This design was run with modified .lib files in place of the original ASAP7 PDK's. Gate delays, capacitances and power were changed (see the excerpt below), so these are not the results of the original ASAP7. The PDK's .lef, .gds and wire RC files are unchanged.

File: config.mk
export PLATFORM = asap7
export DESIGN_NAME = fifo_read_engine
export DESIGN_NICKNAME = d
export VERILOG_FILES = /design/src/rtl/fifo_read_engine.sv
export SDC_FILE = /design/constraint.sdc
export NUM_CORES = 1
export LEC_CHECK = 0
export BUFFER_PORTS_ARGS = -buffer_cell BUFx2_ASAP7_75t_R
export CAP_MARGIN = 0
export CORE_MARGIN = 0.5
export CORE_UTILIZATION = 40
export CORNER = WC
export CTS_CLUSTER_SIZE = 25
export DETAILED_ROUTE_END_ITERATION = 10
export PLACE_DENSITY = 0.62
export SYNTH_ARGS = -nofsm -noshare
export SYNTH_HDL_FRONTEND = slang
export SYNTH_SLANG_ARGS = --single-unit
export WC_NLDM_LIB_FILES = /design/modified/asap7sc7p5t_AO_RVT_SS_nldm_211120.lib /design/modified/asap7sc7p5t_INVBUF_RVT_SS_nldm_220122.lib /design/modified/asap7sc7p5t_OA_RVT_SS_nldm_211120.lib /design/modified/asap7sc7p5t_SIMPLE_RVT_SS_nldm_211120.lib /design/modified/asap7sc7p5t_SEQ_RVT_SS_nldm_220123.lib
File: constraint.sdc
# times in ps, capacitances in fF
create_clock -name rd_clk -period 450 [get_ports rd_clk]
set_clock_uncertainty 15 [all_clocks]
set_input_delay 90 -clock rd_clk [delete_from_list [all_inputs] [get_ports rd_clk]]
set_output_delay 90 -clock rd_clk [all_outputs]
set_load 5 [all_outputs]
File: src/rtl/fifo_read_engine.sv
// Drains a programmed burst from a 1-cycle-latency FIFO read port onto a valid/ready stream.
// Two-entry holding buffer gives 1 word/cycle; first out_valid 3 cycles after start; reads throttle on backpressure.
module fifo_read_engine #(
  parameter int DWIDTH = 8,
  parameter int CNT_W  = 16
) (
  input  logic              rd_clk,
  input  logic              res,
  input  logic              empty,
  input  logic [DWIDTH-1:0] rdata,
  input  logic              underflow,
  output logic              rd_en,
  input  logic              start,
  input  logic [CNT_W-1:0]  burst_len,
  output logic              busy,
  output logic              done,
  output logic              out_valid,
  output logic [DWIDTH-1:0] out_data,
  input  logic              out_ready,
  output logic [CNT_W-1:0]  rd_count,
  output logic              err_underflow
);

  typedef enum logic [1:0] {IDLE, RUN, DRAIN, DONE} state_t;

  localparam logic [CNT_W-1:0] CNT_ONE = CNT_W'(1);

  state_t            state_q, state_d;
  logic [CNT_W-1:0]  len_q, len_d;
  logic [CNT_W-1:0]  issued_q, issued_d;
  logic [CNT_W-1:0]  rd_count_q, rd_count_d;
  logic [1:0]        occ_q, occ_d;
  logic              inflight_q, inflight_d;
  logic [DWIDTH-1:0] buf0_q, buf0_d;
  logic [DWIDTH-1:0] buf1_q, buf1_d;
  logic              done_q, done_d;
  logic              err_q, err_d;

  logic              pop;
  logic              rd_en_c;
  logic [2:0]        occ_sum;

  always_comb begin
    pop     = (occ_q != 2'd0) && out_ready;
    // Words already owed to the buffer must leave room for this read.
    occ_sum = {1'b0, occ_q} + {2'b00, inflight_q};
    rd_en_c = (state_q == RUN) && !empty && (issued_q < len_q) &&
              (occ_sum < (3'd2 + {2'b00, pop}));
  end

  always_comb begin
    state_d    = state_q;
    len_d      = len_q;
    issued_d   = issued_q;
    rd_count_d = rd_count_q;
    occ_d      = occ_q;
    inflight_d = rd_en_c;
    buf0_d     = buf0_q;
    buf1_d     = buf1_q;
    done_d     = 1'b0;
    err_d      = err_q;

    // buf0 is the head; it keeps its last value once the buffer empties.
    unique case ({inflight_q, pop})
      2'b01: begin
        occ_d = occ_q - 2'd1;
        if (occ_q == 2'd2) buf0_d = buf1_q;
      end
      2'b10: begin
        occ_d = occ_q + 2'd1;
        if (occ_q == 2'd0) buf0_d = rdata;
        else               buf1_d = rdata;
      end
      2'b11: begin
        if (occ_q == 2'd1) begin
          buf0_d = rdata;
        end else begin
          buf0_d = buf1_q;
          buf1_d = rdata;
        end
      end
      default: ;
    endcase

    if (rd_en_c) issued_d = issued_q + CNT_ONE;
    if (pop && (rd_count_q != '1)) rd_count_d = rd_count_q + CNT_ONE;

    unique case (state_q)
      IDLE: begin
        if (start) begin
          rd_count_d = '0;
          if (burst_len != '0) begin
            len_d    = burst_len;
            issued_d = '0;
            err_d    = 1'b0;
            state_d  = RUN;
          end else begin
            done_d = 1'b1;
          end
        end
      end
      RUN: begin
        if (rd_en_c && (issued_d == len_q)) state_d = DRAIN;
      end
      DRAIN: begin
        if ((occ_d == 2'd0) && !inflight_d && (rd_count_d == len_q)) begin
          state_d = DONE;
          done_d  = 1'b1;
        end
      end
      DONE: state_d = IDLE;
      default: state_d = IDLE;
    endcase

    if (underflow) err_d = 1'b1;
  end

  always_ff @(posedge rd_clk or posedge res) begin
    if (res) begin
      state_q    <= IDLE;
      len_q      <= '0;
      issued_q   <= '0;
      rd_count_q <= '0;
      occ_q      <= 2'd0;
      inflight_q <= 1'b0;
      buf0_q     <= '0;
      buf1_q     <= '0;
      done_q     <= 1'b0;
      err_q      <= 1'b0;
    end else begin
      state_q    <= state_d;
      len_q      <= len_d;
      issued_q   <= issued_d;
      rd_count_q <= rd_count_d;
      occ_q      <= occ_d;
      inflight_q <= inflight_d;
      buf0_q     <= buf0_d;
      buf1_q     <= buf1_d;
      done_q     <= done_d;
      err_q      <= err_d;
    end
  end

  assign rd_en         = rd_en_c;
  assign busy          = (state_q != IDLE);
  assign done          = done_q;
  assign out_valid     = (occ_q != 2'd0);
  assign out_data      = buf0_q;
  assign rd_count      = rd_count_q;
  assign err_underflow = err_q;

endmodule

File: asap7_excerpts/config.mk
# Excerpt of asap7/config.mk
# A value set with ?= is a default, which the design's own settings replace.
export DONT_USE_CELLS          = *x1p*_ASAP7* *xp*_ASAP7*
export DONT_USE_CELLS          += SDF* ICG*
export MIN_ROUTING_LAYER       ?= M2
export MIN_CLK_ROUTING_LAYER   ?= M4
export MAX_ROUTING_LAYER       ?= M7
File: asap7_excerpts/tech.lef
# Excerpt of asap7/lef/asap7_tech_1x_201209.lef
LAYER M1
  TYPE ROUTING ;
  DIRECTION VERTICAL ;
  PITCH 0.036 ;
  WIDTH 0.018 ;
END M1
LAYER M2
  TYPE ROUTING ;
  DIRECTION HORIZONTAL ;
  WIDTH 0.018 ;
  PITCH 0.045 0.036 ;
END M2
LAYER M3
  TYPE ROUTING ;
  DIRECTION VERTICAL ;
  PITCH 0.036 ;
  WIDTH 0.018 ;
END M3
LAYER M4
  TYPE ROUTING ;
  DIRECTION HORIZONTAL ;
  PITCH 0.048 ;
  WIDTH 0.024 ;
END M4
LAYER M5
  TYPE ROUTING ;
  DIRECTION VERTICAL ;
  PITCH 0.048 ;
  WIDTH 0.024 ;
END M5
LAYER M6
  TYPE ROUTING ;
  DIRECTION HORIZONTAL ;
  PITCH 0.064 ;
  WIDTH 0.032 ;
END M6
LAYER M7
  TYPE ROUTING ;
  DIRECTION VERTICAL ;
  PITCH 0.064 ;
  WIDTH 0.032 ;
  TYPE ROUTING ;
  DIRECTION VERTICAL ;
END M7
# Excerpt of asap7/lef/asap7sc7p5t_28_R_1x_220121a.lef
SITE asap7sc7p5t
  CLASS CORE ;
  SIZE 0.054 BY 0.270 ;
END asap7sc7p5t
File: asap7_excerpts/setRC.tcl
# Excerpt of asap7/setRC.tcl
# Resistance in kohm and capacitance in fF, per um of wire. Final timing uses extracted values instead.
set_layer_rc -layer M2 -resistance 4.62311E-02 -capacitance 1.84542E-01
set_layer_rc -layer M3 -resistance 3.63251E-02 -capacitance 1.53955E-01
set_layer_rc -layer M4 -resistance 2.03083E-02 -capacitance 1.89434E-01
set_layer_rc -layer M5 -resistance 1.93005E-02 -capacitance 1.71593E-01
set_layer_rc -layer M6 -resistance 1.18619E-02 -capacitance 1.76146E-01
set_layer_rc -layer M7 -resistance 1.25311E-02 -capacitance 1.47030E-01
set_wire_rc -signal -resistance 3.23151E-02 -capacitance 1.73323E-01
set_wire_rc -clock -resistance 5.13971E-02 -capacitance 1.44549E-01
File: asap7_excerpts/modified/cells.lib
/* modified .lib: these are not the original PDK's values */
/* Excerpt of the modified library that the flow read. It holds, for a selection of cell families,
   the type with the most instances after synthesis of the first run. It also covers part of the
   worst setup path after synthesis of the first run. Delay tables are given for some arcs of that
   path, cut to the rows and columns near its slews and loads. Of an arc's conditions, only those
   that set its delay on the path are kept. Further tables are examples, with their first few index
   points only. All files have the units and conditions of the first. Other cells, attributes and
   tables are omitted. */
/* /design/modified/asap7sc7p5t_AO_RVT_SS_nldm_211120.lib (modified) */
library (asap7sc7p5t_AO_RVT_SS_nldm_211120) {
  delay_model : table_lookup;
  capacitive_load_unit (1,ff);
  leakage_power_unit : "1pW";
  time_unit : "1ps";
  voltage_unit : "1V";
  nom_voltage : 0.63;
  lu_table_template (delay_template_7x7_x1) {
    variable_1 : input_net_transition;
    variable_2 : total_output_net_capacitance;
  }
  cell (AO21x1_ASAP7_75t_R) {
    area : 0.08748;
    leakage_power () {
      value : 1818.95;
    }
    pin (Y) {
      direction : output;
      function : "(A1 * A2) + (B)";
      max_capacitance : 46.08;
    }
    pin (A1) {
      direction : input;
      capacitance : 0.41675;
    }
    pin (A2) {
      direction : input;
      capacitance : 0.427884;
    }
    pin (B) {
      direction : input;
      capacitance : 0.428604;
    }
  }
  cell (AO221x1_ASAP7_75t_R) {
    area : 0.1458;
    pin (Y) {
      direction : output;
      function : "(A1 * A2) + (B1 * B2) + (C)";
      max_capacitance : 46.08;
      timing () {
        related_pin : "C";
        timing_sense : positive_unate;
        timing_type : combinational;
        when : "(A1 * !A2 * B1 * !B2)";
        cell_fall (delay_template_7x7_x1) {
          index_1 ("5, 10, 20");
          index_2 ("0.72, 1.44");
          values ( \
            "32.0552, 36.051", \
            "32.9357, 36.9325", \
            "34.5224, 38.5178" \
          );
        }
      }
    }
    pin (A1) {
      direction : input;
      capacitance : 0.354096;
    }
    pin (A2) {
      direction : input;
      capacitance : 0.327781;
    }
    pin (B1) {
      direction : input;
      capacitance : 0.391761;
    }
    pin (B2) {
      direction : input;
      capacitance : 0.365359;
    }
    pin (C) {
      direction : input;
      capacitance : 0.362795;
    }
  }
}
/* /design/modified/asap7sc7p5t_INVBUF_RVT_SS_nldm_220122.lib (modified) */
library (asap7sc7p5t_INVBUF_RVT_SS_nldm_211120) {
  lu_table_template (delay_template_7x7_x1) {
    variable_1 : input_net_transition;
    variable_2 : total_output_net_capacitance;
  }
  power_lut_template (power_template_7x7_x1) {
    variable_1 : input_transition_time;
    variable_2 : total_output_net_capacitance;
  }
  cell (BUFx2_ASAP7_75t_R) {
    area : 0.0729;
    leakage_power () {
      value : 2904.29;
    }
    pin (Y) {
      direction : output;
      function : "A";
      max_capacitance : 92.16;
      timing () {
        related_pin : "A";
        timing_sense : positive_unate;
        timing_type : combinational;
        cell_rise (delay_template_7x7_x1) {
          index_1 ("5, 10, 20");
          index_2 ("1.44, 2.88");
          values ( \
            "14.6443, 17.8229", \
            "15.7825, 18.9754", \
            "17.9382, 21.1022" \
          );
        }
      }
      internal_power () {
        related_pin : "A";
        rise_power (power_template_7x7_x1) {
          index_1 ("5, 10");
          index_2 ("1.44, 2.88");
          values ( \
            "0.142411, 0.148898", \
            "0.140443, 0.146712" \
          );
        }
      }
    }
    pin (A) {
      direction : input;
      capacitance : 0.400135;
    }
  }
  cell (INVx1_ASAP7_75t_R) {
    area : 0.04374;
    leakage_power () {
      value : 1244.6;
    }
    pin (Y) {
      direction : output;
      function : "!A";
      max_capacitance : 46.08;
      timing () {
        related_pin : "A";
        timing_sense : negative_unate;
        timing_type : combinational;
        cell_rise (delay_template_7x7_x1) {
          index_1 ("5, 10");
          index_2 ("0.72, 1.44, 2.88");
          values ( \
            "9.24051, 13.5997, 22.2072", \
            "10.8861, 15.2753, 23.8927" \
          );
        }
      }
    }
    pin (A) {
      direction : input;
      capacitance : 0.422499;
    }
  }
}
/* /design/modified/asap7sc7p5t_OA_RVT_SS_nldm_211120.lib (modified) */
library (asap7sc7p5t_OA_RVT_SS_nldm_211120) {
  lu_table_template (delay_template_7x7_x1) {
    variable_1 : input_net_transition;
    variable_2 : total_output_net_capacitance;
  }
  cell (OA21x2_ASAP7_75t_R) {
    area : 0.10206;
    leakage_power () {
      value : 4666.92;
    }
    pin (Y) {
      direction : output;
      function : "(A1 * B) + (A2 * B)";
      max_capacitance : 92.16;
      timing () {
        related_pin : "A1";
        timing_sense : positive_unate;
        timing_type : combinational;
        cell_rise (delay_template_7x7_x1) {
          index_1 ("5, 10, 20");
          index_2 ("1.44, 2.88, 5.76");
          values ( \
            "17.2125, 20.5197, 26.2922", \
            "18.0852, 21.397, 27.1713", \
            "20.053, 23.349, 29.1277" \
          );
        }
      }
    }
    pin (A1) {
      direction : input;
      capacitance : 0.400144;
    }
    pin (A2) {
      direction : input;
      capacitance : 0.423481;
    }
    pin (B) {
      direction : input;
      capacitance : 0.414654;
    }
  }
}
/* /design/modified/asap7sc7p5t_SIMPLE_RVT_SS_nldm_211120.lib (modified) */
library (asap7sc7p5t_SIMPLE_RVT_SS_nldm_211120) {
  lu_table_template (delay_template_7x7_x1) {
    variable_1 : input_net_transition;
    variable_2 : total_output_net_capacitance;
  }
  power_lut_template (power_template_7x7_x1) {
    variable_1 : input_transition_time;
    variable_2 : total_output_net_capacitance;
  }
  cell (AND2x2_ASAP7_75t_R) {
    area : 0.08748;
    leakage_power () {
      value : 3523.2;
    }
    pin (Y) {
      direction : output;
      function : "(A * B)";
      max_capacitance : 92.16;
      timing () {
        related_pin : "B";
        timing_sense : positive_unate;
        timing_type : combinational;
        cell_fall (delay_template_7x7_x1) {
          index_1 ("10, 20");
          index_2 ("1.44, 2.88");
          values ( \
            "19.888, 22.9922", \
            "22.2477, 25.3502" \
          );
        }
      }
    }
    pin (A) {
      direction : input;
      capacitance : 0.344572;
    }
    pin (B) {
      direction : input;
      capacitance : 0.377599;
    }
  }
  cell (NAND2x1_ASAP7_75t_R) {
    area : 0.08748;
    leakage_power () {
      value : 1927.61;
    }
    pin (Y) {
      direction : output;
      function : "(!A) + (!B)";
      max_capacitance : 46.08;
      timing () {
        related_pin : "A";
        timing_sense : negative_unate;
        timing_type : combinational;
        cell_rise (delay_template_7x7_x1) {
          index_1 ("10, 20");
          index_2 ("0.72, 1.44");
          values ( \
            "8.71229, 11.2228", \
            "10.5675, 13.0628" \
          );
        }
      }
    }
    pin (A) {
      direction : input;
      capacitance : 0.971144;
    }
    pin (B) {
      direction : input;
      capacitance : 0.970666;
    }
  }
  cell (NOR2x1_ASAP7_75t_R) {
    area : 0.08748;
    leakage_power () {
      value : 1731.24;
    }
    pin (Y) {
      direction : output;
      function : "(!A * !B)";
      max_capacitance : 46.08;
      timing () {
        related_pin : "A";
        timing_sense : negative_unate;
        timing_type : combinational;
        cell_rise (delay_template_7x7_x1) {
          index_1 ("5, 10");
          index_2 ("0.72, 1.44, 2.88");
          values ( \
            "13.5264, 18.037, 26.9597", \
            "15.1095, 19.6536, 28.613" \
          );
        }
      }
    }
    pin (A) {
      direction : input;
      capacitance : 0.752164;
    }
    pin (B) {
      direction : input;
      capacitance : 0.764523;
    }
  }
  cell (OR2x2_ASAP7_75t_R) {
    area : 0.08748;
    pin (Y) {
      direction : output;
      function : "(A) + (B)";
      max_capacitance : 92.16;
      timing () {
        related_pin : "B";
        timing_sense : positive_unate;
        timing_type : combinational;
        cell_fall (delay_template_7x7_x1) {
          index_1 ("5, 10, 20, 40");
          index_2 ("1.44, 2.88");
          values ( \
            "19.1001, 21.9629", \
            "19.7844, 22.6565", \
            "21.3372, 24.2161", \
            "24.7699, 27.626" \
          );
        }
      }
    }
    pin (A) {
      direction : input;
      capacitance : 0.487225;
    }
    pin (B) {
      direction : input;
      capacitance : 0.501426;
    }
  }
  cell (OR3x1_ASAP7_75t_R) {
    area : 0.08748;
    leakage_power () {
      value : 1910.77;
    }
    pin (Y) {
      direction : output;
      function : "(A) + (B) + (C)";
      max_capacitance : 46.08;
    }
    pin (A) {
      direction : input;
      capacitance : 0.565654;
    }
    pin (B) {
      direction : input;
      capacitance : 0.52623;
    }
    pin (C) {
      direction : input;
      capacitance : 0.526767;
    }
  }
  cell (OR5x1_ASAP7_75t_R) {
    area : 0.11664;
    pin (Y) {
      direction : output;
      function : "(A) + (B) + (C) + (D) + (E)";
      max_capacitance : 46.08;
      timing () {
        related_pin : "B";
        timing_sense : positive_unate;
        timing_type : combinational;
        cell_fall (delay_template_7x7_x1) {
          index_1 ("5, 10, 20");
          index_2 ("0.72, 1.44");
          values ( \
            "34.8442, 38.7439", \
            "35.3763, 39.2558", \
            "36.347, 40.2357" \
          );
        }
      }
    }
    pin (A) {
      direction : input;
      capacitance : 0.49755;
    }
    pin (B) {
      direction : input;
      capacitance : 0.447781;
    }
    pin (C) {
      direction : input;
      capacitance : 0.44619;
    }
    pin (D) {
      direction : input;
      capacitance : 0.447508;
    }
    pin (E) {
      direction : input;
      capacitance : 0.48582;
    }
  }
  cell (OR5x2_ASAP7_75t_R) {
    area : 0.13122;
    pin (Y) {
      direction : output;
      function : "(A) + (B) + (C) + (D) + (E)";
      max_capacitance : 92.16;
      timing () {
        related_pin : "D";
        timing_sense : positive_unate;
        timing_type : combinational;
        cell_fall (delay_template_7x7_x1) {
          index_1 ("40, 80");
          index_2 ("2.88, 5.76");
          values ( \
            "55.0644, 61.9916", \
            "58.2307, 65.169" \
          );
        }
      }
    }
    pin (A) {
      direction : input;
      capacitance : 0.496849;
    }
    pin (B) {
      direction : input;
      capacitance : 0.445035;
    }
    pin (C) {
      direction : input;
      capacitance : 0.443334;
    }
    pin (D) {
      direction : input;
      capacitance : 0.445748;
    }
    pin (E) {
      direction : input;
      capacitance : 0.484637;
    }
  }
  cell (TIEHIx1_ASAP7_75t_R) {
    area : 0.04374;
    leakage_power () {
      value : 2.34732;
    }
    pin (H) {
      direction : output;
      function : "1";
    }
  }
  cell (XNOR2x2_ASAP7_75t_R) {
    area : 0.16038;
    leakage_power () {
      value : 5346.33;
    }
    pin (Y) {
      direction : output;
      function : "(A * B) + (!A * !B)";
      max_capacitance : 92.16;
      timing () {
        related_pin : "A";
        timing_sense : positive_unate;
        timing_type : combinational;
        when : "B";
        cell_rise (delay_template_7x7_x1) {
          index_1 ("5, 10");
          index_2 ("1.44, 2.88");
          values ( \
            "21.5914, 25.576", \
            "22.4874, 26.4735" \
          );
        }
      }
      internal_power () {
        related_pin : "B";
        when : "!A";
        rise_power (power_template_7x7_x1) {
          index_1 ("5, 10");
          index_2 ("1.44, 2.88");
          values ( \
            "0.698357, 0.708321", \
            "0.691967, 0.701721" \
          );
        }
      }
    }
    pin (A) {
      direction : input;
      capacitance : 0.667621;
    }
    pin (B) {
      direction : input;
      capacitance : 0.635505;
    }
  }
}
/* /design/modified/asap7sc7p5t_SEQ_RVT_SS_nldm_220123.lib (modified) */
library (asap7sc7p5t_SEQ_RVT_SS_nldm_220123) {
  lu_table_template (delay_template_7x7) {
    variable_1 : input_net_transition;
    variable_2 : total_output_net_capacitance;
  }
  power_lut_template (passive_power_template_7x1) {
    variable_1 : input_transition_time;
  }
  cell (DFFASRHQNx1_ASAP7_75t_R) {
    area : 0.37908;
    leakage_power () {
      value : 4004.39;
    }
    pin (QN) {
      direction : output;
      function : "IQN";
      max_capacitance : 46.08;
      timing () {
        related_pin : "CLK";
        timing_sense : non_unate;
        timing_type : rising_edge;
        cell_fall (delay_template_7x7) {
          index_1 ("5, 10");
          index_2 ("2.88, 5.76, 11.52");
          values ( \
            "86.232, 103.289, 130.401", \
            "87.7725, 104.817, 131.96" \
          );
        }
      }
    }
    pin (CLK) {
      direction : input;
      capacitance : 0.416623;
      internal_power () {
        when : "(!D * !RESETN * !SETN * !QN)";
        rise_power (passive_power_template_7x1) {
          index_1 ("5, 10");
          values ( \
            "0.246231, 0.244407" \
          );
        }
      }
    }
    pin (D) {
      direction : input;
      capacitance : 0.506699;
    }
    pin (RESETN) {
      direction : input;
      capacitance : 0.675864;
    }
    pin (SETN) {
      direction : input;
      capacitance : 0.985354;
    }
    ff (IQN,IQNN) {
      clear : "!SETN";
      clocked_on : "CLK";
      next_state : "!D";
      preset : "!RESETN";
    }
  }
}
Results with the modified .lib:
The excerpt's cells in the synthesized netlist of the first run:

Cells by type
* DFFASRHQNx1: number 71, total area 26.915 um^2
* BUFx2: number 67, total area 4.884 um^2
* INVx1: number 66, total area 2.887 um^2
* NAND2x1: number 44, total area 3.849 um^2
* XNOR2x2: number 41, total area 6.576 um^2
* OA21x2: number 39, total area 3.980 um^2
* AO21x1: number 33, total area 2.887 um^2
* AND2x2: number 25, total area 2.187 um^2
* OR3x1: number 24, total area 2.100 um^2
* NOR2x1: number 21, total area 1.837 um^2
* OR2x2: number 13, total area 1.137 um^2
* AO221x1: number 4, total area 0.583 um^2
* OR5x1: number 3, total area 0.350 um^2
* OR5x2: number 2, total area 0.262 um^2
* TIEHIx1: number 1, total area 0.044 um^2
* other types (29): number 115, total area 14.084 um^2
* all cells: number 569, total area 74.562 um^2

Cell delays on the worst setup path before layout of the first run:

Ideal clock, no wire load.

* path type: reg-to-reg
* launch clock arrival: 0.0 ps

Arcs
* DFFASRHQNx1: timing arc CLK -> QN, edges rise -> fall, input transition 0.0 ps, output load 2.95 fF, arc delay 85.1 ps
* OR5x2: timing arc D -> Y, edges fall -> fall, input transition 50.4 ps, output load 3.32 fF, arc delay 56.9 ps
* OR2x2: timing arc A -> Y, edges fall -> fall, input transition 24.0 ps, output load 2.07 fF, arc delay 23.5 ps
* OR3x1: timing arc C -> Y, edges fall -> fall, input transition 11.4 ps, output load 0.95 fF, arc delay 25.5 ps
* OR2x2: timing arc B -> Y, edges fall -> fall, input transition 12.0 ps, output load 1.57 fF, arc delay 20.3 ps
* OR3x1: timing arc C -> Y, edges fall -> fall, input transition 10.0 ps, output load 1.73 fF, arc delay 28.4 ps
* AND2x2: timing arc B -> Y, edges fall -> fall, input transition 15.9 ps, output load 0.45 fF, arc delay 19.1 ps
* OR5x1: timing arc B -> Y, edges fall -> fall, input transition 7.1 ps, output load 0.36 fF, arc delay 33.1 ps
* AO221x1: timing arc C -> Y, edges fall -> fall, input transition 12.2 ps, output load 0.45 fF, arc delay 31.8 ps
* OR5x1: timing arc D -> Y, edges fall -> fall, input transition 11.9 ps, output load 1.58 fF, arc delay 43.6 ps
* NAND2x1: timing arc A -> Y, edges fall -> rise, input transition 19.6 ps, output load 0.51 fF, arc delay 9.8 ps

* arrival: 377.1 ps
* data required time: 407.5 ps
* path slack: 30.4 ps

Results with the modified .lib:
==> impl_metrics.yaml, run 1 <==
cts:
  htreeDepth: 3
  cts_tree: "built"
  clockBufferDepth: 2
  cts.sinks: 71
  ctsHoldBuffers: 0
  path_clk_slew_ps: 23
  insertion_delay_ps: 53
  cts-root-buf: "BUFx4"
  cts_buffers: 9
drt:
  vias: 5368
  dr_wl_m3_um: 758
  drc: 0
  vias_per_cell: 6.71
  dr.pass1.iters: 4
  dr_wl_m4_um: 137
  routed_wl_mm: 1.60
  wl_per_cell_um: 2.00
  m2_length_um: 674
  initialDrtViolationCount: 127
  route.antenna.remaining_nets: 0
floorplan:
  initial_core_util_pct: 40.6
  die_w_um: 14.7
  row_count: 50
  num_io_pins: 59
  die_area_um2: 215
  die_y_um: 14.7
  core-area_um2: 184
global_route:
  grt_first_pass_wirelength_mm: 2.49
  grt_usage_pct: 9.33
  grt_max_degree: 39
  grt_overflow: 0
  grt_pass1_vias: 4974
final_layout:
  postLayoutCoreUtil_pct: 47.7
  drive_above_1_share_pct: 41.9
  fin_nets: 725
  final_cells: 800
  antenna_cells: 0
  syn_to_final_growth_pct: 17.6
placed_design:
  dp_cells: 770
  dp_hpwl_mm: 1.22
  dpl_worst_slack_ps: 16.3
  place_congestion: 0.585
  portBuffers: 58
sta:
  hold_viol: 0
  setup_viol: 0
  setup_tns_ps: 0
  worst_pin_slew_ps: 170
  layout_setup_ws_ps: 8.95
  maxSlewHeadroom_pct: 46.9
  fin_crit_ps: 441
  rsz0062_at_grt: "false"
  slew_viol_final: 0
  fmax_mhz: 2270
  finalCritPeriodShare_pct: 98.0
power:
  clockPowerShare_pct: 43.4
  p_per_area_nw_per_um2: 3210
  p_leak_nw: 1650
  vdd_ir_drop_max_v: 0.00139
  p_switching_uw: 74.9
  p_seq_share_pct: 43.8
  power_frac_comb_pct: 12.8
  switching_share_pct: 26.6
  intPower_uw: 205
  power.total_uw: 281
min_path:
  hold_path.class: "input port to flop"
yosys:
  synth_ff_type: "DFFASRHQNx1"
  syn-cell-area_um2: 74.6
  synth_area_leaders: "DFFASRHQNx1 36%, XNOR2x2 8.8%, BUFx2 6.6%"
  ys_seq_elements: 71
  syn_inst: 569
  synth_area_leader_cell: "DFFASRHQNx1"
  synth_cell_types: 44
  yosys-top-cells-count: "71 x DFFASRHQNx1, 67 x BUFx2, 66 x INVx1"
  syn_avg_cell_area_um2: 0.131
  synth_most_common_cell: "DFFASRHQNx1"
  ys_warn_count: 1
  async_reset_ff_share_pct: 100
  synth.top_cell.area_share_pct: 36.1
  synth.yosys.seq_area_share_pct: 36.1
run:
  maxCapViolCount: 0
setup_path:
  reg2reg_slack_ps: 9
  endpoint_kind: "flop"
  crit_path_start_kind: "flop"
  worst_ep_arrival_time_ps: 455
  crit_chain: "BUFx3 -> OR5x2 -> OR2x2 -> OR3x1 -> OR2x2 -> OR3x1 -> AND2x2 -> OR5x1 -> AO221x1 -> OR5x1 -> NAND2x1"
  required_ps: 464
  crit_fanout: 4
  max_stage_delay_ps: 85
  crit_slowest_cell: "DFFASRHQNx1"
  path_class: "flop to flop"
outcome:
  outcome: "completed"
-- path summary, 6_finish.rpt --
kind | start | end | cells after the start
min | underflow | err_underflow$_DFFE_PP0P_ | 2
max reg2reg | issued_q[3]$_DFF_PP0_ | state_q[1]$_DFFE_PP0P_ | 11
max | issued_q[3]$_DFF_PP0_ | state_q[1]$_DFFE_PP0P_ | 11
min reg2reg | buf1_q[0]$_DFFE_PP0P_ | buf1_q[0]$_DFFE_PP0P_ | 2
max in group asynchronous | res | rd_count[3]$_DFF_PP0_ | 3
min in group asynchronous | res | len_q[10]$_DFFE_PP0P_ | 2
-- area by class of cell --
class,instances,area [µm²]
Sequential cell,71,26.9
Multi-Input combinational cell,357,39.4
Inverter,69,3.18
Fill cell,916,96.0
Tie cell,71,3.11
Tap cell,100,2.92
Timing Repair Buffer,116,9.42
Clock buffer,12,1.71
Clock inverter,4,1.04
-- flip-flops by register name, summed over array words and instances, names as in the netlist --
name,count
err_underflow,1
state_q,2
out_data,8
done,1
issued_q,16
buf1_q,8
rd_count,16
inflight_q,1
occ_q,2
len_q,16
-- metal layers --
layer	part of all wire, %	vias to the layer above	global-route usage, %
M7	0	-	0
M6	0	0	0
M5	1.9	0	2.09
M4	8.6	44	2.80
M3	47	313	17.8
M2	42	2985	23.1
M1	-	2026	-
-- cell usage in the layout, fill, tap and decap left out, types with 2 or more instances in the layout --
cell | Yosys | layout
AND3x1 | 20 | 20
OA211x2 | 8 | 8
OR5x2 | 2 | 2
XNOR2x2 | 41 | 41
INVx3 | 0 | 2
NAND3x1 | 5 | 5
AOI21x1 | 3 | 3
OA21x2 | 39 | 39
INVx2 | 2 | 5
AOI22x1 | 3 | 3
BUFx6f | 1 | 2
BUFx2 | 67 | 58
NOR3x1 | 3 | 3
OAI21x1 | 4 | 4
OR2x2 | 13 | 13
CKINVDCx5p33 | 0 | 3
AO221x1 | 4 | 4
TIEHIx1 | 1 | 71
OR3x1 | 24 | 24
BUFx12f | 0 | 3
OR4x1 | 15 | 15
DFFASRHQNx1 | 71 | 71
NOR2x1 | 21 | 21
AND2x2 | 25 | 25
AO32x1 | 2 | 2
OR2x4 | 3 | 3
OR4x2 | 2 | 2
NAND2x1 | 44 | 43
BUFx4 | 0 | 9
XOR2x2 | 11 | 11
BUFx3 | 2 | 56
AO21x1 | 33 | 33
AND4x1 | 9 | 9
AO211x2 | 2 | 2
AO22x1 | 7 | 7
OA31x2 | 2 | 2
OR5x1 | 3 | 3
INVx1 | 66 | 62
-- power by group through the flow --
stage	registers [mW]	clock network, mW	logic (mW)
final	0.123	0.122	0.0359
after global routing	0.123	0.128	0.0377
after CTS	0.123	0.124	0.0359
after detailed placement	0.126	0	0.0356
after global placement	0.126	0	0.0357
after floorplan	0.126	0	0.0266
-- per-stage QoR --
stage          hold WS, ps  cell area, µm²
6_report              35.1            87.7
4_1_cts               33.2            87.0
2_1_floorplan         51.7            77.6
3_3_place_gp          54.7            83.4
3_5_place_dp          55.9            83.4
5_1_grt               30.8            87.7
-- critical path, delay by kind of cell, from the launching register on --
kind | cells | cell delay [ps]
AOI/OAI and AO/OA | 1 | 36
buffers and inverters | 1 | 22
DFF | 1 | 85
and+or+nand+nor | 9 | 258
-- logic make-up after synthesis --
family / count (synthesis) / share of synthesized area (%)
xor gates and xnor gates: 53 / 11.4
other: 1 / 0.0587
DFF: 71 / 36.1
and+or+nand+nor: 193 / 24.5
buffers and inverters: 140 / 11.3
AOI/OAI and AO/OA: 111 / 16.6
-- repair_timing --
item                       CTS  global route
setup endpoints to repair    1             3
setup buffers                7             7
gates resized for setup      2             3
pin swaps                    0             2
No activity file was read; power rests on OpenSTA's default activity.
==> inputs of run 2 (changes only) <==
--- a/config.mk
+++ b/config.mk
@@ -7,12 +7,13 @@
 export LEC_CHECK = 0
 export BUFFER_PORTS_ARGS = -buffer_cell BUFx2_ASAP7_75t_R
 export CAP_MARGIN = 0
+export CORE_ASPECT_RATIO = 1.2
 export CORE_MARGIN = 0.5
-export CORE_UTILIZATION = 40
+export CORE_UTILIZATION = 35
 export CORNER = WC
 export CTS_CLUSTER_SIZE = 25
 export DETAILED_ROUTE_END_ITERATION = 10
-export PLACE_DENSITY = 0.62
+export PLACE_DENSITY = 0.56
 export SYNTH_ARGS = -nofsm -noshare
 export SYNTH_HDL_FRONTEND = slang
 export SYNTH_SLANG_ARGS = --single-unit
Results with the modified .lib:
==> run 2 against run 1 <==
Setup slack lost 1.9 ps; highest routed layer unchanged; wire length is 0.19% lower; combinational power fell by 1%; critical path depth down 3; largest power group unchanged; utilization is 6.4 points lower; critical path type is now flop to output pin.
==> impl_metrics.yaml, run 2 (synthesized netlist as in run 1, its figures left out) <==
outcome:
  outcome: "completed"
setup_path:
  reg2regPathDepth: 11
  path_class: "flop to output pin"
  crit_path_start_kind: "flop"
  r2r_end: "state_q[1]$_DFFE_PP0P_"
  reg2reg_slack_ps: 7
  crit_fanout: 5
  worst_ep_arrival_time_ps: 338
  required_ps: 345
  endpoint_kind: "output pin"
  r2r_start: "issued_q[2]$_DFF_PP0_"
final_layout:
  fin_nets: 719
  most-common-layout-cells: "71 x DFFASRHQNx1, 71 x TIEHIx1, 62 x INVx1"
  antenna_cells: 0
  drive_above_1_share_pct: 41.4
  postLayoutCoreUtil_pct: 41.3
  final_area_um2: 87.1
  final_cells: 812
  syn_to_final_growth_pct: 16.8
cts:
  cts-root-buf: "BUFx4"
  ctsHoldBuffers: 0
  path_clk_slew_ps: 23
  cts.sinks: 71
  clockBufferDepth: 2
  cts_tree: "built"
  insertion_delay_ps: 53
  cts_buffers: 9
  htreeDepth: 3
floorplan:
  die_w_um: 14.3
  core-area_um2: 211
  row_count: 59
  num_io_pins: 59
  die_area_um2: 243
  die_y_um: 17.0
  initial_core_util_pct: 35.4
min_path:
  hold_end: "err_underflow$_DFFE_PP0P_"
  hold_path.class: "input port to flop"
  holdCritStartpoint: "underflow"
  whs_path_depth: 2
global_route:
  grt_overflow: 0
  grt_usage_pct: 8.24
  grt_max_degree: 44
  grt_pass1_vias: 4836
  grt_first_pass_wirelength_mm: 2.50
power:
  p_seq_share_pct: 46.5
  power.total_uw: 265
  switching_share_pct: 27.9
  p_leak_nw: 1610
  clockPowerShare_pct: 40.1
  intPower_uw: 190
  p_switching_uw: 73.9
  p_per_area_nw_per_um2: 3050
  vdd_ir_drop_max_v: 0.00102
  power_frac_comb_pct: 13.4
drt:
  routed_wl_mm: 1.60
  m2_length_um: 613
  dr.pass1.iters: 4
  wl_per_cell_um: 1.97
  dr.max_layer_used: "M5"
  vias: 5251
  route.antenna.remaining_nets: 0
  drc: 0
  vias_per_cell: 6.47
  dr_wl_m3_um: 858
  dr_wl_m4_um: 90
  initialDrtViolationCount: 91
sta:
  fin_crit_ps: 443
  setup_viol: 0
  hold_ws_ps: 34.0
  rsz0062_at_grt: "true"
  setup_tns_ps: 0
  fmax_mhz: 2260
  maxSlewHeadroom_pct: 40.6
  slew_viol_final: 0
  layout_setup_ws_ps: 7.03
  worst_pin_slew_ps: 190
  hold_viol: 0
  finalCritPeriodShare_pct: 98.4
placed_design:
  portBuffers: 58
  postPlaceCellArea_um2: 84.1
  dpl_worst_slack_ps: 18.4
  dp_cells: 789
  place_congestion: 0.561
  dp_hpwl_mm: 1.26
run:
  maxCapViolCount: 0
## run 2: per-layer routing
metal	track usage, %	vias to the layer above
M1	-	2014
M5	2.31	0
M2	18.1	2961
M3	18.1	229
M6	0	0
M4	1.43	47
M7	0	-
## run 2: worst max-delay path by stage
stage / startpoint / end / slack [ps] / cells past startpoint
after floorplan: issued_q[3]$_DFF_PP0_ / state_q[1]$_DFFE_PP0P_ / 30 / 10
after global placement: out_ready / state_q[1]$_DFFE_PP0P_ / 22 / 10
after detailed placement: out_ready / state_q[1]$_DFFE_PP0P_ / 18 / 10
after CTS: issued_q[2]$_DFF_PP0_ / rd_en / 3 / 8
after global routing: issued_q[2]$_DFF_PP0_ / rd_en / -2 / 8
final: issued_q[2]$_DFF_PP0_ / rd_en / 7 / 8
## run 2: worst max-delay path: stages (launching register included)
cell	delay (ps)
DFFASRHQNx1	87
XNOR2x2	36
OA21x2	17
AO32x1	33
AND3x2	34
OA31x2	25
OR2x6	18
INVx5	8
BUFx2	24
## run 2: power groups by stage
stage,Clock [mW],Combinational (mW),Sequential (mW)
after global routing,0.114,0.0373,0.123
after floorplan,0,0.0266,0.126
final,0.106,0.0354,0.123
after detailed placement,0,0.0354,0.126
after CTS,0.109,0.0356,0.123
after global placement,0,0.0353,0.126
## run 2: area by class of cell
| cell class | instances | area, µm² |
|---|---|---|
| Fill cell | 1078 | 124 |
| Clock inverter | 6 | 0.977 |
| Timing Repair Buffer | 110 | 8.89 |
| Multi-Input combinational cell | 357 | 39.4 |
| Tap cell | 118 | 3.44 |
| Sequential cell | 71 | 26.9 |
| Inverter | 69 | 3.18 |
| Tie cell | 71 | 3.11 |
| Clock buffer | 10 | 1.18 |
## run 2: repair_timing
item | CTS | global route
setup buffers | 3 | 4
pin swaps | 1 | 1
setup endpoints to repair | 1 | 3
resized for setup | 2 | 3
==> inputs of run 3 (changes only) <==
--- a/config.mk
+++ b/config.mk
@@ -5,6 +5,7 @@
 export SDC_FILE = /design/constraint.sdc
 export NUM_CORES = 1
 export LEC_CHECK = 0
+export ABC_AREA = 1
 export BUFFER_PORTS_ARGS = -buffer_cell BUFx2_ASAP7_75t_R
 export CAP_MARGIN = 0
 export CORE_ASPECT_RATIO = 1.2
Results with the modified .lib:
==> run 3 against run 2 <==
Critical path depth is 2 higher; wire length rose by 11%; non-clock buffer count did not move; utilization is 0.52 points lower; via count increased by 12%; sequential power rose by 110%; clock-buffer cell count down 1; cell count increased by 16%.
==> impl_metrics.yaml, run 3 <==
final_layout:
  multi_input_area_um2: 45.0
  regArea_um2: 26.9
  mostFrequentLayoutCell: "NAND2x1"
  final_area_um2: 95.9
  antenna_cells: 0
  most-common-layout-cells: "108 x NAND2x1, 103 x INVx1, 71 x DFFASRHQNx1, 71 x TIEHIx1, 58 x BUFx2"
  drive_above_1_share_pct: 27.0
  fillCellCount: 1265
  final_cells: 940
  syn_to_final_growth_pct: 15.2
  fin_nets: 841
power:
  p_per_area_nw_per_um2: 9870
  p_seq_share_pct: 26.7
  vdd_ir_drop_max_v: 0.00304
  p_leak_nw: 1460
  switching_share_pct: 38.2
  p_switching_uw: 362
  intPower_uw: 584
  clockPowerShare_pct: 11.4
  power_frac_comb_pct: 61.9
sta:
  finalCritPeriodShare_pct: 96.7
  fin_crit_ps: 435
  fmax_mhz: 2300
  layout_setup_ws_ps: 15.0
  setup_tns_ps: 0
  hold_viol: 0
  slew_viol_final: 0
  rsz0062_at_grt: "false"
  worst_pin_slew_ps: 224
  maxSlewHeadroom_pct: 29.9
  setup_viol: 0
setup_path:
  reg2regPathDepth: 17
  reg2reg_slack_ps: 31
  worst_ep_arrival_time_ps: 330
  required_ps: 345
  path_class: "flop to output pin"
  crit_fanout: 7
  crit_path_start_kind: "flop"
  endpoint_kind: "output pin"
yosys:
  synth_area_leader_cell: "DFFASRHQNx1"
  synth_area_leaders: "DFFASRHQNx1 32%, NAND2x1 11%, NAND3x1 5.8%"
  async_reset_ff_share_pct: 100
  synth_compound_area_share_pct: 16.2
  synth_comb_area_leader: "simple AND/OR/NAND/NOR gates"
  ys_warn_count: 1
  synth_ff_type: "DFFASRHQNx1"
  synth_cell_types: 39
  syn-cell-area_um2: 83.3
  synth-xor-area-share_pct: 5.08
  ys_seq_elements: 71
  synthAdderAreaFrac_pct: 0.630
  synth.top_cell.area_share_pct: 32.3
  synth_most_common_cell: "NAND2x1"
  synth.yosys.seq_area_share_pct: 32.3
  syn_avg_cell_area_um2: 0.120
  syn_inst: 693
  yosys-top-cells-count: "108 x NAND2x1, 106 x INVx1, 71 x DFFASRHQNx1"
  synthSimpleGateAreaFrac_pct: 32.2
cts:
  ctsHoldBuffers: 0
  cts_tree: "built"
  htreeDepth: 3
  cts.sinks: 71
  cts_buffers: 9
  cts-root-buf: "BUFx4"
  clockBufferDepth: 2
  insertion_delay_ps: 54
  path_clk_slew_ps: 25
placed_design:
  postPlaceCellArea_um2: 92.7
  place_congestion: 0.565
  dp_cells: 918
  dpl_worst_slack_ps: 28.7
  portBuffers: 58
  dp_hpwl_mm: 1.42
drt:
  drc: 0
  routed_wl_mm: 1.78
  vias_per_cell: 6.24
  initialDrtViolationCount: 134
  wl_per_cell_um: 1.89
  route.antenna.remaining_nets: 0
  dr.pass1.iters: 3
  vias: 5864
floorplan:
  initial_core_util_pct: 35.4
  die_area_um2: 270
  die_y_um: 17.9
  num_io_pins: 59
  die_w_um: 15.1
  row_count: 62
  core-area_um2: 235
global_route:
  grt_first_pass_wirelength_mm: 2.79
  grt_pass1_vias: 5482
  grt_overflow: 0
  grt_usage_pct: 8.29
  grt_max_degree: 72
min_path:
  hold_path.class: "input port to flop"
  whs_path_depth: 2
run:
  maxCapViolCount: 0
outcome:
  outcome: "completed"
-- run 3: cell count changes in the layout (fill, tap and decap cells not counted), sizes merged, moves of 21 or more --
cell   delta
OA21     -34
NAND2    +66
OAI21    +35
AOI21    +21
INV      +52
NAND3    +27
XNOR2    -32
-- run 3: layout make-up --
type | count | share of cell area [%]
clock buffers | 9 | 0.958
clock inverters | 7 | 1.85
inverters | 123 | 6.04
multi-input cells | 425 | 46.9
flip-flops and latches | 71 | 28.1
well taps | 124 | 3.77
tie cells | 71 | 3.24
repair buffers | 110 | 9.15
-- run 3: worst paths after layout --
path	end	start
worst max-delay path	rd_en	len_q[11]$_DFFE_PP0P_
worst max register to register	state_q[1]$_DFFE_PP0P_	len_q[12]$_DFFE_PP0P_
min in group asynchronous	out_data[6]$_DFFE_PP0P_	res
worst min register to register	err_underflow$_DFFE_PP0P_	err_underflow$_DFFE_PP0P_
worst min-delay path	err_underflow$_DFFE_PP0P_	underflow
max in group asynchronous	issued_q[6]$_DFF_PP0_	res
-- run 3: power by group through the flow --
stage               sequential, mW  combinational [mW]  clock [mW]
detailed placement           0.257               0.584           0
CTS                          0.254               0.586       0.109
finish                       0.253               0.587       0.108
floorplan                    0.259               0.538           0
global placement             0.257               0.584           0
global route                 0.256               0.614       0.114
-- run 3: metrics by stage --
stage               hold slack (ps)  utilization [%]  power [mW]
floorplan                      59.1                -       0.797
global placement               62.9             39.4       0.841
detailed placement             62.6             39.4       0.841
CTS                            30.5             40.6       0.949
global route                   27.9             40.8       0.985
finish                         31.5             40.8       0.947
-- run 3: logic make-up after synthesis --
| kind of cell | Yosys count |
|---|---|
| AO/OA/AOI/OAI | 125 |
| XOR/XNOR | 26 |
| adder cells (fa/ha/maj) | 4 |
| flip-flops | 71 |
| AND/OR/NAND/NOR | 270 |
| other | 1 |
| buffers and inverters | 196 |
-- run 3: metal layers --
layer	global-route usage [%]	wire length, µm
M2	18.7	707
M3	17.8	934
M4	1.45	101
M5	2.11	34
M6	0	0
M7	0	0
-- run 3: repair_timing --
| item | 4_1_cts | 5_1_grt |
|---|---|---|
| setup buffers | 2 | 4 |
| gates resized for setup | 0 | 2 |
| gates cloned | 0 | 0 |
| pin swaps | 0 | 0 |
| endpoints found under the setup margin | 1 | 1 |
| endpoints found under the hold margin | 0 | 0 |
-- run 3: critical path, cell delays in order (launching register included) --
cell and delay, ps:
DFFASRHQNx1 79, BUFx3 23, NAND2x1 12, NAND2x1 10, OR3x1 29, NOR2x2 21
INVx2 12, OAI21x1 20, AOI21x1 14, BUFx3 25, BUFx2 27
